**src/rtl/voice_scheduler.sv**
```systemverilog
// Buffers one note at a time from song_reader and hands it to a free note_player
// voice chosen by a round-robin search; tracks per-voice busy from done pulses.
module voice_scheduler #(
  parameter int unsigned NUM_VOICES = 3,
  parameter int unsigned NOTE_W     = 6,
  parameter int unsigned DUR_W      = 6
) (
  input  logic                  clk,
  input  logic                  reset_n,
  input  logic                  play,
  input  logic                  flush,
  input  logic                  new_note,
  input  logic [NOTE_W-1:0]     note,
  input  logic [DUR_W-1:0]      duration,
  input  logic [NUM_VOICES-1:0] voice_done,
  output logic [NUM_VOICES-1:0] voice_load,
  output logic [NOTE_W-1:0]     voice_note,
  output logic [DUR_W-1:0]      voice_duration,
  output logic [NUM_VOICES-1:0] busy,
  output logic                  ready,
  output logic                  overflow
);

  localparam int unsigned IDX_W = (NUM_VOICES > 1) ? $clog2(NUM_VOICES) : 1;

  typedef enum logic [1:0] {IDLE, ALLOC, LOAD} state_e;

  state_e                  state_q, state_d;
  logic [IDX_W-1:0]        rr_ptr_q, rr_ptr_d;
  logic [IDX_W-1:0]        idx_q, idx_d;
  logic [NOTE_W-1:0]       pend_note_q, pend_note_d;
  logic [DUR_W-1:0]        pend_dur_q, pend_dur_d;
  logic [NUM_VOICES-1:0]   busy_q, busy_d;
  logic                    overflow_q, overflow_d;

  logic                    found;
  logic [IDX_W-1:0]        free_idx;
  logic [IDX_W-1:0]        cand;
  logic [NUM_VOICES-1:0]   load_vec;

  function automatic logic [IDX_W-1:0] wrap_inc(input logic [IDX_W-1:0] i);
    return (i == IDX_W'(NUM_VOICES - 1)) ? '0 : i + IDX_W'(1);
  endfunction

  // First idle voice at or after rr_ptr, wrapping at NUM_VOICES-1.
  always_comb begin
    found    = 1'b0;
    free_idx = rr_ptr_q;
    cand     = rr_ptr_q;
    for (int unsigned i = 0; i < NUM_VOICES; i++) begin
      if (!found && !busy_q[cand]) begin
        found    = 1'b1;
        free_idx = cand;
      end
      cand = wrap_inc(cand);
    end
  end

  always_comb begin
    load_vec = '0;
    if (state_q == LOAD && play) begin
      load_vec = NUM_VOICES'(1) << idx_q;
    end
  end

  always_comb begin
    state_d     = state_q;
    rr_ptr_d    = rr_ptr_q;
    idx_d       = idx_q;
    pend_note_d = pend_note_q;
    pend_dur_d  = pend_dur_q;
    overflow_d  = overflow_q;
    // A load in the same cycle as done keeps the voice busy.
    busy_d      = (busy_q & ~voice_done) | load_vec;

    if (new_note && state_q != IDLE) begin
      overflow_d = 1'b1;
    end

    case (state_q)
      IDLE: begin
        if (new_note && play && duration != '0) begin
          pend_note_d = note;
          pend_dur_d  = duration;
          state_d     = ALLOC;
        end
      end
      ALLOC: begin
        if (play && found) begin
          idx_d   = free_idx;
          state_d = LOAD;
        end
      end
      LOAD: begin
        if (play) begin
          rr_ptr_d = wrap_inc(idx_q);
          state_d  = IDLE;
        end
      end
      default: state_d = IDLE;
    endcase

    if (flush) begin
      state_d     = IDLE;
      rr_ptr_d    = '0;
      idx_d       = '0;
      pend_note_d = '0;
      pend_dur_d  = '0;
      busy_d      = '0;
      overflow_d  = overflow_q;
    end
  end

  always_ff @(posedge clk or negedge reset_n) begin
    if (!reset_n) begin
      state_q     <= IDLE;
      rr_ptr_q    <= '0;
      idx_q       <= '0;
      pend_note_q <= '0;
      pend_dur_q  <= '0;
      busy_q      <= '0;
      overflow_q  <= 1'b0;
    end else begin
      state_q     <= state_d;
      rr_ptr_q    <= rr_ptr_d;
      idx_q       <= idx_d;
      pend_note_q <= pend_note_d;
      pend_dur_q  <= pend_dur_d;
      busy_q      <= busy_d;
      overflow_q  <= overflow_d;
    end
  end

  assign voice_load     = load_vec;
  assign voice_note     = pend_note_q;
  assign voice_duration = pend_dur_q;
  assign busy           = busy_q;
  assign ready          = (state_q == IDLE);
  assign overflow       = overflow_q;

endmodule

```
**config.mk**
```make
export PLATFORM = ihp-sg13g2
export DESIGN_NAME = voice_scheduler
export DESIGN_NICKNAME = d
export VERILOG_FILES = /design/src/rtl/voice_scheduler.sv
export SDC_FILE = /design/constraint.sdc
export NUM_CORES = 1
export LEC_CHECK = 0
export ABC_AREA = 0
export BUFFER_PORTS_ARGS = -buffer_cell sg13g2_buf_2
export CAP_MARGIN = 10
export CELL_PAD_IN_SITES_DETAIL_PLACEMENT = 0
export CELL_PAD_IN_SITES_GLOBAL_PLACEMENT = 2
export CORE_UTILIZATION = 33
export CTS_CLUSTER_SIZE = 7
export DETAILED_ROUTE_END_ITERATION = 7
export PLACE_DENSITY = 0.8
export SETUP_SLACK_MARGIN = 0.15
export SLEW_MARGIN = 0
export SYNTH_ARGS = -nofsm -noshare
export SYNTH_HDL_FRONTEND = slang
export SYNTH_SLANG_ARGS = --single-unit
```
**constraint.sdc**
```tcl
create_clock -name clk -period 1.3 [get_ports clk]
set_input_delay 0.065 -clock clk [delete_from_list [all_inputs] [get_ports clk]]
set_output_delay 0.065 -clock clk [all_outputs]
set_load 0.005 [all_outputs]
```
Word level (Yosys, flattened, before mapping)
Index checks and enable logic that the tools add are counted.
{"block": "totals", "output_inout_bits": 20, "elab_cells": 83, "inputBits": 20, "regBits": 22}
{"block": "op_classes", "muxes": 33, "bitwise": 4, "n_addsub": 3, "order_cmp": 3, "reduce_logical": 24, "n_shift": 1, "eq_ne": 8}
{"operator": "$mux W6", "count": 6}
{"operator": "$mux W2", "count": 15}
{"operator": "$reduce_bool A2 Y1", "count": 7}
{"operator": "$lt A2 B3 Y1 const B", "count": 3}
{"operator": "$eq A2 B2 Y1 const B", "count": 4}
{"operator": "$reduce_and A2 Y1", "count": 4}
{"operator": "$logic_and A1 B1 Y1", "count": 7}
{"operator": "$add A2 B1 Y2 const B", "count": 3}
{"operator": "$bmux W1 S2", "count": 3}
{"operator": "$mux W1", "count": 6}
{"operator": "$mux W3", "count": 2}
{"operator": "$ne A3 B3 Y1 const B", "count": 2}
{"operator": "$pmux W2 S3", "count": 1}
{"operator": "$reduce_bool A6 Y1", "count": 1}
{"operator": "$and A3 B3 Y3", "count": 1}
{"operator": "$logic_not A1 Y1", "count": 3}
{"operator": "$ne A3 B2 Y1 const B", "count": 1}
{"operator": "$not A3 Y3", "count": 1}
{"operator": "$or A3 B3 Y3", "count": 1}
{"operator": "$reduce_and A3 Y1", "count": 1}
{"operator": "$shl A1 B2 Y3 const A", "count": 1}
{"operator": "$eq A2 B1 Y1 const B", "count": 1}
{"operator": "$logic_not A2 Y1", "count": 1}
{"operator": "$not A1 Y1", "count": 1}

Depth between registers and ports, before layout
Gate-level depths: netlist of run 1.
{"block": "logic_depth", "depth_word": 14, "ltp_mapped": 5, "depth_no_buf": 4}

Worst setup path before layout of run 1
OpenSTA, ideal clock, no wires.
{"block": "synth_path", "path_kind": "register -> register", "from": "reg state_q[0]", "to": "reg pend_note_q[1], in the netlist voice_note[1]", "t_required_ps": 1178, "slack_ps": 264, "stages_incl_launch_ff": 5, "period_less_slack_ps": 1036, "setup_ps": 122, "t_arrival_ps": 914, "path_cell_list": "dfrbpq_1 > nor4_2 > nor2b_2 > buf_8 > mux2_1"}
{"block": "synth_via", "elab_chain_len": 3}
{"item": "start, declared", "line_no": "28", "source": "state_e state_q, state_d;"}
{"item": "start signal, assigned", "line_no": "124", "source": "state_q <= state_d;"}
{"item": "$logic_not A2 Y1", "line_no": "80", "source": "case (state_q)"}
{"item": "$reduce_bool A2 Y1 (no source line)"}
{"item": "$reduce_and A2 Y1 (no source line)"}
{"item": "end signal, assigned", "line_no": "127", "source": "pend_note_q <= pend_note_d;"}
{"item": "end, declared", "line_no": "31", "source": "logic [NOTE_W-1:0] pend_note_q, pend_note_d;"}
Every way passes these cells.
A chain may end at the register's enable or synchronous reset.

Final worst setup path of run 1
{"block": "layout_path", "from": "reg state_q[0]", "to": "reg pend_note_q[4], in the netlist voice_note[4]"}
The elaborated chain is that of the path after synthesis.

==> impl_metrics.prom, run 1 <==
# TYPE chip_impl_metric gauge
chip_impl_info{name="post_synth_main_area_contributors",value="sg13g2_dfrbpq_1, sg13g2_nor2b_1, sg13g2_o21ai_1"} 1
chip_impl_metric{name="worst-endpoint-required",unit="ns"} 1.37
chip_impl_metric{name="tightestPinTransition",unit="ns"} 0.2298
chip_impl_info{name="rsz0062_at_grt",value="no"} 1
chip_impl_metric{name="drive_above_1_share",unit=""} 0.3046
chip_impl_metric{name="cp_max_fo",unit=""} 8
chip_impl_info{name="cp_cell_sequence",value="nor4_2, nor2b_2, buf_2, mux2_1"} 1
chip_impl_metric{name="grt_pass1_vias",unit=""} 1090
chip_impl_metric{name="power_density",unit="nW/um2"} 532.5
chip_impl_metric{name="floorplan.initialDensity",unit=""} 0.3497
chip_impl_metric{name="routed-via-count",unit=""} 978
chip_impl_info{name="worstReg2RegEnd",value="voice_note[4]$_DFFE_PN0P_"} 1
chip_impl_metric{name="setup_tns",unit="ns"} 0
chip_impl_metric{name="synth_largest_type_area_fraction",unit=""} 0.5179
chip_impl_metric{name="cts.clk_slew.worst_paths",unit="ns"} 0.05
chip_impl_info{name="cp-end-kind",value="flip-flop"} 1
chip_impl_metric{name="timing.clock.skew",unit="ns"} 0.006180
chip_impl_metric{name="worst_ir_drop_vdd",unit="uV"} 3445
chip_impl_metric{name="yosys_register_bits",unit=""} 22
chip_impl_metric{name="clock_tree.buffer_depth",unit=""} 2
chip_impl_metric{name="fanout_violations",unit=""} 0
chip_impl_metric{name="initial_antenna_violation_count",unit=""} 0
chip_impl_metric{name="timing.critical_path.slowest_cell_delay",unit="ns"} 0.23
chip_impl_metric{name="synthesis.area",unit="um2"} 2081
chip_impl_info{name="min_from",value="flush"} 1
chip_impl_metric{name="first_iter_violations",unit=""} 70
chip_impl_metric{name="globalplace.congestion",unit=""} 0.5486
chip_impl_metric{name="finalHoldViolCount",unit=""} 0
chip_impl_metric{name="boundaryPins",unit=""} 40
chip_impl_metric{name="worst-endpoint-arrival",unit="ns"} 1.16
chip_impl_metric{name="timing.fmax",unit="MHz"} 923.2
chip_impl_info{name="worst_path_dominant_cell_family",value="simple AND/OR/NAND/NOR gates"} 1
chip_impl_metric{name="numPortBuffers",unit=""} 39
chip_impl_metric{name="signed_area_change_from_the_synthesized_netlist_to_the_final_layout",unit="%"} 22.93
chip_impl_metric{name="die-area",unit="um2"} 13090
chip_impl_metric{name="reg2regPathDepth",unit=""} 4
chip_impl_metric{name="worstSkewPairLatency",unit="ns"} 0.19
chip_impl_metric{name="max_cap_viol_count",unit=""} 0
chip_impl_metric{name="tapCellCount",unit=""} 0
chip_impl_metric{name="drc",unit=""} 0
chip_impl_info{name="synth_most_common_cell",value="sg13g2_dfrbpq_1"} 1
chip_impl_metric{name="area_inside_the_core_boundary",unit="um2"} 5951
chip_impl_metric{name="post-route-util",unit=""} 0.4299
chip_impl_info{name="min_delay_worst_endpoint",value="rr_ptr_q[1]$_DFFE_PN0P_"} 1
chip_impl_metric{name="die_h",unit="um"} 114.4
chip_impl_metric{name="overflow",unit=""} 0
chip_impl_metric{name="pin_count_of_the_biggest_net_entering_global_routing",unit=""} 9
chip_impl_info{name="crit_path_max_delay_cell_type",value="sg13g2_dfrbpq_1"} 1
chip_impl_metric{name="finalWorstPathRequiredPeriod",unit="ns"} 1.083
chip_impl_metric{name="timing.hold.worst_path_depth",unit=""} 2
chip_impl_metric{name="total_nets_after_synthesis",unit=""} 141
chip_impl_metric{name="ff2ff_setup_slack",unit="ns"} 0.22
chip_impl_metric{name="detail_route.wl_per_cell",unit="um"} 24.29
chip_impl_info{name="outcome",value="finished, final reports clean"} 1
chip_impl_metric{name="finish.net_count",unit=""} 194
chip_impl_info{name="rr_startpoint",value="state_q[0]$_DFFE_PN0P_"} 1
chip_impl_metric{name="critical_path_buf_inv_count",unit=""} 1
chip_impl_metric{name="numCtsBuffers",unit=""} 5
chip_impl_metric{name="synth.lib_cells_used.distinct",unit=""} 25
chip_impl_metric{name="yosys_warnings",unit=""} 1
chip_impl_info{name="hp-class",value="in -> reg"} 1
chip_impl_metric{name="rows",unit=""} 20
chip_impl_info{name="tritoncts",value="done"} 1
chip_impl_info{name="synth_largest_area_cell",value="sg13g2_dfrbpq_1"} 1
chip_impl_metric{name="yosysSeqAreaShare",unit=""} 0.5179
chip_impl_info{name="setup.worst_path.start_class",value="flip-flop"} 1
chip_impl_info{name="cts.root.buffer_cell",value="sg13g2_buf_4"} 1
chip_impl_metric{name="routed_wirelength",unit="um"} 4227
chip_impl_info{name="post_synth_most_frequent_cells",value="sg13g2_dfrbpq_1, sg13g2_nor2b_1, sg13g2_o21ai_1, sg13g2_nand2b_1, sg13g2_a21oi_1"} 1
chip_impl_metric{name="power_leakage",unit="nW"} 221.4
chip_impl_info{name="crit_type",value="reg -> reg"} 1
chip_impl_metric{name="drtAntennaViolNets",unit=""} 0
chip_impl_metric{name="global_route.usage.total",unit=""} 0.04779
chip_impl_metric{name="syn-mean-instance-area",unit="um2"} 17.20
chip_impl_metric{name="grt_pass1_wl",unit="um"} 6768
chip_impl_metric{name="ctsHtreeMaxLevel",unit=""} 2
chip_impl_metric{name="n_antenna_cell",unit=""} 0
chip_impl_metric{name="cts_hold_buf",unit=""} 0
chip_impl_metric{name="timing_max_transition_violations_final",unit=""} 0
chip_impl_metric{name="post-dp-hpwl",unit="um"} 3423
chip_impl_metric{name="max-slew-margin-rel",unit=""} 0.9083
chip_impl_metric{name="syn-instance-count",unit=""} 121
chip_impl_metric{name="chipWidth",unit="um"} 114.4
chip_impl_metric{name="numClockSinks",unit=""} 22
chip_impl_info{name="most_instantiated_flip_flop_cell_in_the_synthesis_netlist",value="sg13g2_dfrbpq_1"} 1
chip_impl_metric{name="finalSetupViolations",unit=""} 0
chip_impl_metric{name="detailed_routing_iteration_count_for_the_pre_antenna_repair_pass",unit=""} 4
chip_impl_metric{name="fin_crit_sh",unit=""} 0.8332
chip_impl_metric{name="vias_per_cell",unit=""} 5.621
where the power goes:
group / total (mW) / switching, mW / internal (mW)
sequential: 0.945 / 0.00911 / 0.936
clock: 0.301 / 0.154 / 0.146
combinational: 0.116 / 0.0517 / 0.0646
final cells by class:
type	instances	area, um2
Fill cell	385	3393
Sequential cell	22	1078
Multi-Input combinational cell	85	892.7
Timing Repair Buffer	51	450.0
Clock buffer	5	72.58
Inverter	9	54.43
Clock inverter	2	10.89
worst max-delay path by stage:
| stage | start | slack, ns | end | cells past startpoint |
|---|---|---|---|---|
| after global routing | state_q[0]$_DFFE_PN0P_ | 0.15 | voice_note[1]$_DFFE_PN0P_ | 4 |
| final | state_q[0]$_DFFE_PN0P_ | 0.22 | voice_note[4]$_DFFE_PN0P_ | 4 |
| after global placement | state_q[0]$_DFFE_PN0P_ | 0.26 | voice_note[4]$_DFFE_PN0P_ | 4 |
| after CTS | state_q[0]$_DFFE_PN0P_ | 0.18 | voice_load[0] | 5 |
| after detailed placement | state_q[0]$_DFFE_PN0P_ | 0.22 | voice_note[3]$_DFFE_PN0P_ | 4 |
| after floorplan | state_q[0]$_DFFE_PN0P_ | 0.26 | voice_note[1]$_DFFE_PN0P_ | 4 |
through the flow:
| step | setup slack (ns) | hold WS (ns) | power [mW] | std cells | area (um2) |
|---|---|---|---|---|---|
| after floorplan | 0.2643 | 0.1620 | 1.018 | 121 | 2081 |
| after global placement | 0.2634 | 0.2368 | 1.072 | 165 | 2449 |
| after detailed placement | 0.2178 | 0.2326 | 1.074 | 165 | 2449 |
| after CTS | 0.1807 | 0.02499 | 1.375 | 172 | 2533 |
| after global routing | 0.1538 | 0.03376 | 1.414 | 174 | 2558 |
| final | 0.2169 | 0.02977 | 1.362 | 174 | 2558 |
metal layers:
layer / vias to the layer above / routed length (um) / GRT usage
Metal1: 532 / - / -
Metal2: 444 / 2197 / 0.1116
Metal3: 2 / 2024 / 0.08272
Metal5: - / 0 / 0
Metal4: 0 / 5 / 0
registers in the layout (all words and copies together) (netlist names):
register and flops:
rr_ptr_q 2, idx_q 2, voice_note 6, state_q 2, busy 3, voice_duration 6
overflow 1
cells by family (layout without fill, tap and decap cells):
group / Yosys count / in the layout / synth area share
AOI/OAI and AO/OA: 24 / 24 / 0.1072
DFF: 22 / 22 / 0.5179
muxes: 6 / 6 / 0.05406
and+or+nand+nor: 55 / 55 / 0.2659
buffers and inverters: 14 / 67 / 0.05493
worst register-to-register path, stage delays in order, from the launching register on:
cell             delay, ns
sg13g2_dfrbpq_1       0.23
sg13g2_nor4_2         0.17
sg13g2_nor2b_2        0.21
sg13g2_buf_2          0.18
sg13g2_mux2_1         0.18
layout by cell type, fill, tap and decap left out, drive strengths merged, types with 2 or more instances in the layout:
master,count
a21oi,9
and2,2
buf,56
dfrbpq,22
inv,11
mux2,6
nand2,3
nand2b,12
nand3b,8
nor2,6
nor2b,16
nor4,2
o21ai,13
or4,4
what timing repair did:
| item | 4_1_cts | 5_1_grt |
|---|---|---|
| gates resized for setup | 0 | 1 |
| hold endpoints to repair | 0 | 0 |
| setup buffers | 0 | 2 |
| setup endpoints to repair | 0 | 2 |
Power figures use the tool's default switching activity.
==> inputs of run 2 (changes only) <==
==> constraint.sdc (replaced) <==
create_clock -name clk -period 1 [get_ports clk]
set_input_delay 0.05 -clock clk [delete_from_list [all_inputs] [get_ports clk]]
set_output_delay 0.05 -clock clk [all_outputs]
set_load 0.005 [all_outputs]
==> run 2 against run 1 <==
Clock power rose by 31%. Largest power group unchanged. Utilization increased by 4.2 points. Register-to-register slack got worse by 0.14 ns.
==> impl_metrics.prom, run 2 (synthesized netlist as in run 1, its figures left out) <==
# TYPE chip_impl_metric gauge
chip_impl_info{name="outcome",value="finished, final reports clean"} 1
chip_impl_info{name="hp-class",value="in -> reg"} 1
chip_impl_metric{name="worst-endpoint-arrival",unit="ns"} 0.88
chip_impl_metric{name="fanout_violations",unit=""} 0
chip_impl_metric{name="die_h",unit="um"} 114.4
chip_impl_metric{name="postLayoutSetupSlackWorst",unit="ns"} 0.07104
chip_impl_metric{name="setup_tns",unit="ns"} 0
chip_impl_info{name="setup.worst_path.start_class",value="flip-flop"} 1
chip_impl_metric{name="fill_cells",unit=""} 381
chip_impl_metric{name="area_inside_the_core_boundary",unit="um2"} 5951
chip_impl_metric{name="signed_area_change_from_the_synthesized_netlist_to_the_final_layout",unit="%"} 35.05
chip_impl_info{name="cts.root.buffer_cell",value="sg13g2_buf_4"} 1
chip_impl_metric{name="global_route.usage.total",unit=""} 0.05116
chip_impl_metric{name="clock_tree.buffer_depth",unit=""} 2
chip_impl_metric{name="first_iter_violations",unit=""} 46
chip_impl_metric{name="pin_count_of_the_biggest_net_entering_global_routing",unit=""} 9
chip_impl_metric{name="timing.fmax",unit="MHz"} 1076
chip_impl_info{name="worstReg2RegEnd",value="rr_ptr_q[0]$_DFFE_PN0P_"} 1
chip_impl_metric{name="chipWidth",unit="um"} 114.4
chip_impl_metric{name="timing.hold.worst_path_depth",unit=""} 3
chip_impl_metric{name="worstSkewPairLatency",unit="ns"} 0.19
chip_impl_metric{name="initial_antenna_violation_count",unit=""} 0
chip_impl_metric{name="die-area",unit="um2"} 13090
chip_impl_metric{name="power_density",unit="nW/um2"} 641.9
chip_impl_info{name="cp-end-kind",value="output port"} 1
chip_impl_info{name="cp_cell_sequence",value="nand3b_1, buf_2, nor2_2, nand2b_1, inv_1, buf_2"} 1
chip_impl_metric{name="worst_ir_drop_vdd",unit="uV"} 8824
chip_impl_metric{name="vias_per_cell",unit=""} 5.429
chip_impl_metric{name="power_leakage",unit="nW"} 207.4
chip_impl_metric{name="tapCellCount",unit=""} 0
chip_impl_metric{name="boundaryPins",unit=""} 40
chip_impl_metric{name="wl_metal2",unit="um"} 2481
chip_impl_metric{name="floorplan.initialDensity",unit=""} 0.3497
chip_impl_info{name="tritoncts",value="done"} 1
chip_impl_metric{name="tightestPinTransition",unit="ns"} 0.1962
chip_impl_info{name="crit_path_max_delay_cell_type",value="sg13g2_dfrbpq_2"} 1
chip_impl_metric{name="dp_slack",unit="ns"} 0.03147
chip_impl_info{name="top_layer_used",value="Metal5"} 1
chip_impl_info{name="layout.cells.most_common",value="sg13g2_buf_2"} 1
chip_impl_info{name="min_delay_worst_endpoint",value="voice_duration[2]$_DFFE_PN0P_"} 1
chip_impl_metric{name="power.total",unit="mW"} 1.804
chip_impl_metric{name="routed_wirelength",unit="um"} 4598
chip_impl_metric{name="detailed_routing_iteration_count_for_the_pre_antenna_repair_pass",unit=""} 4
chip_impl_metric{name="globalplace.congestion",unit=""} 0.4986
chip_impl_info{name="layout_common_cells",value="sg13g2_buf_2, sg13g2_buf_1, sg13g2_dfrbpq_1"} 1
chip_impl_metric{name="detail_route.wl_per_cell",unit="um"} 23.46
chip_impl_metric{name="fin_crit_sh",unit=""} 0.9290
chip_impl_info{name="crit_type",value="reg -> out"} 1
chip_impl_metric{name="grt_pass1_vias",unit=""} 1146
chip_impl_metric{name="cp_max_fo",unit=""} 3
chip_impl_metric{name="routed-via-count",unit=""} 1064
chip_impl_metric{name="overflow",unit=""} 0
chip_impl_metric{name="timing.critical_path.slowest_cell_delay",unit="ns"} 0.20
chip_impl_metric{name="metal3_wirelength",unit="um"} 2051
chip_impl_metric{name="n_antenna_cell",unit=""} 0
chip_impl_metric{name="drive_above_1_share",unit=""} 0.3673
chip_impl_metric{name="finalHoldViolCount",unit=""} 0
chip_impl_metric{name="worst-endpoint-required",unit="ns"} 0.95
chip_impl_metric{name="max_cap_viol_count",unit=""} 0
chip_impl_metric{name="drtAntennaViolNets",unit=""} 0
chip_impl_metric{name="ff2ff_setup_slack",unit="ns"} 0.08
chip_impl_metric{name="finalSetupViolations",unit=""} 0
chip_impl_metric{name="numPortBuffers",unit=""} 39
chip_impl_metric{name="finish.net_count",unit=""} 215
chip_impl_metric{name="cts.clk_slew.worst_paths",unit="ns"} 0.04
chip_impl_metric{name="ctsHtreeMaxLevel",unit=""} 2
chip_impl_metric{name="numCtsBuffers",unit=""} 5
chip_impl_metric{name="drc",unit=""} 0
chip_impl_info{name="rsz0062_at_grt",value="yes"} 1
chip_impl_info{name="path_common_cell",value="sg13g2_buf_2"} 1
chip_impl_metric{name="timing.clock.skew",unit="ns"} 0.002267
chip_impl_info{name="rr_startpoint",value="state_q[0]$_DFFE_PN0P_"} 1
chip_impl_metric{name="timing_max_transition_violations_final",unit=""} 0
chip_impl_metric{name="post-route-util",unit=""} 0.4723
chip_impl_info{name="min_from",value="duration[2]"} 1
chip_impl_metric{name="post-dp-hpwl",unit="um"} 3474
chip_impl_metric{name="max-slew-margin-rel",unit=""} 0.9217
chip_impl_metric{name="rows",unit=""} 20
chip_impl_metric{name="numClockSinks",unit=""} 22
chip_impl_metric{name="finalWorstPathRequiredPeriod",unit="ns"} 0.9290
chip_impl_metric{name="metal4_wirelength",unit="um"} 54
chip_impl_metric{name="reg2regPathDepth",unit=""} 7
chip_impl_metric{name="grt_pass1_wl",unit="um"} 7171
-- run 2: how the worst max path moves through the flow --
stage	slack, ns	start	depth (start not counted)	endpoint
3_3_place_gp	0.05	state_q[0]$_DFFE_PN0P_	4	rr_ptr_q[0]$_DFFE_PN0P_
4_1_cts	0.06	state_q[0]$_DFFE_PN0P_	5	voice_load[1]
6_report	0.07	state_q[0]$_DFFE_PN0P_	6	voice_load[0]
3_5_place_dp	0.03	duration[3]	6	voice_note[0]$_DFFE_PN0P_
5_1_grt	0.03	state_q[0]$_DFFE_PN0P_	6	voice_load[0]
2_1_floorplan	0.005	state_q[1]$_DFFE_PN0P_	4	voice_note[1]$_DFFE_PN0P_
-- run 2: area by class of cell --
type / count / area [um2] / area share
clock inverter: 2 / 10.89 / 0.003873
multi-input combinational: 85 / 921.7 / 0.3280
timing repair buffer: 72 / 656.8 / 0.2337
inverter: 9 / 56.25 / 0.02001
sequential: 22 / 1085 / 0.3861
clock buffer: 6 / 79.83 / 0.02841
-- run 2: worst max-delay path, delay by kind of cell, from the launching register on --
kind / cells / cell delay (ns)
buf+inv: 3 / 0.22
simple gates: 3 / 0.27
flops: 1 / 0.20
-- run 2: what timing repair did --
item / 4_1_cts / 5_1_grt
gates cloned: 0 / 0
pin swaps: 1 / 16
setup buffers: 11 / 5
gates resized for setup: 5 / 15
endpoints found under the setup margin: 16 / 24
hold buffers: 0 / 0
-- run 2: metrics by stage --
step,cells,cell area (um2),hold slack [ns]
final,196,2811,0.03404
after global routing,196,2811,0.03265
after CTS,191,2709,0.02701
after detailed placement,172,2518,0.2273
after global placement,172,2518,0.2270
after floorplan,121,2094,0.1470
-- run 2: layer usage --
metal,track usage,vias to the layer above
Metal1,-,577
Metal2,0.1293,468
Metal3,0.08075,16
Metal4,0.0003683,3
Metal5,0,-
-- run 2: power by group --
part           internal (mW)  switching (mW)
Sequential              1.22         0.00988
Clock                  0.201           0.191
Combinational          0.105          0.0772
Total                   1.53           0.279
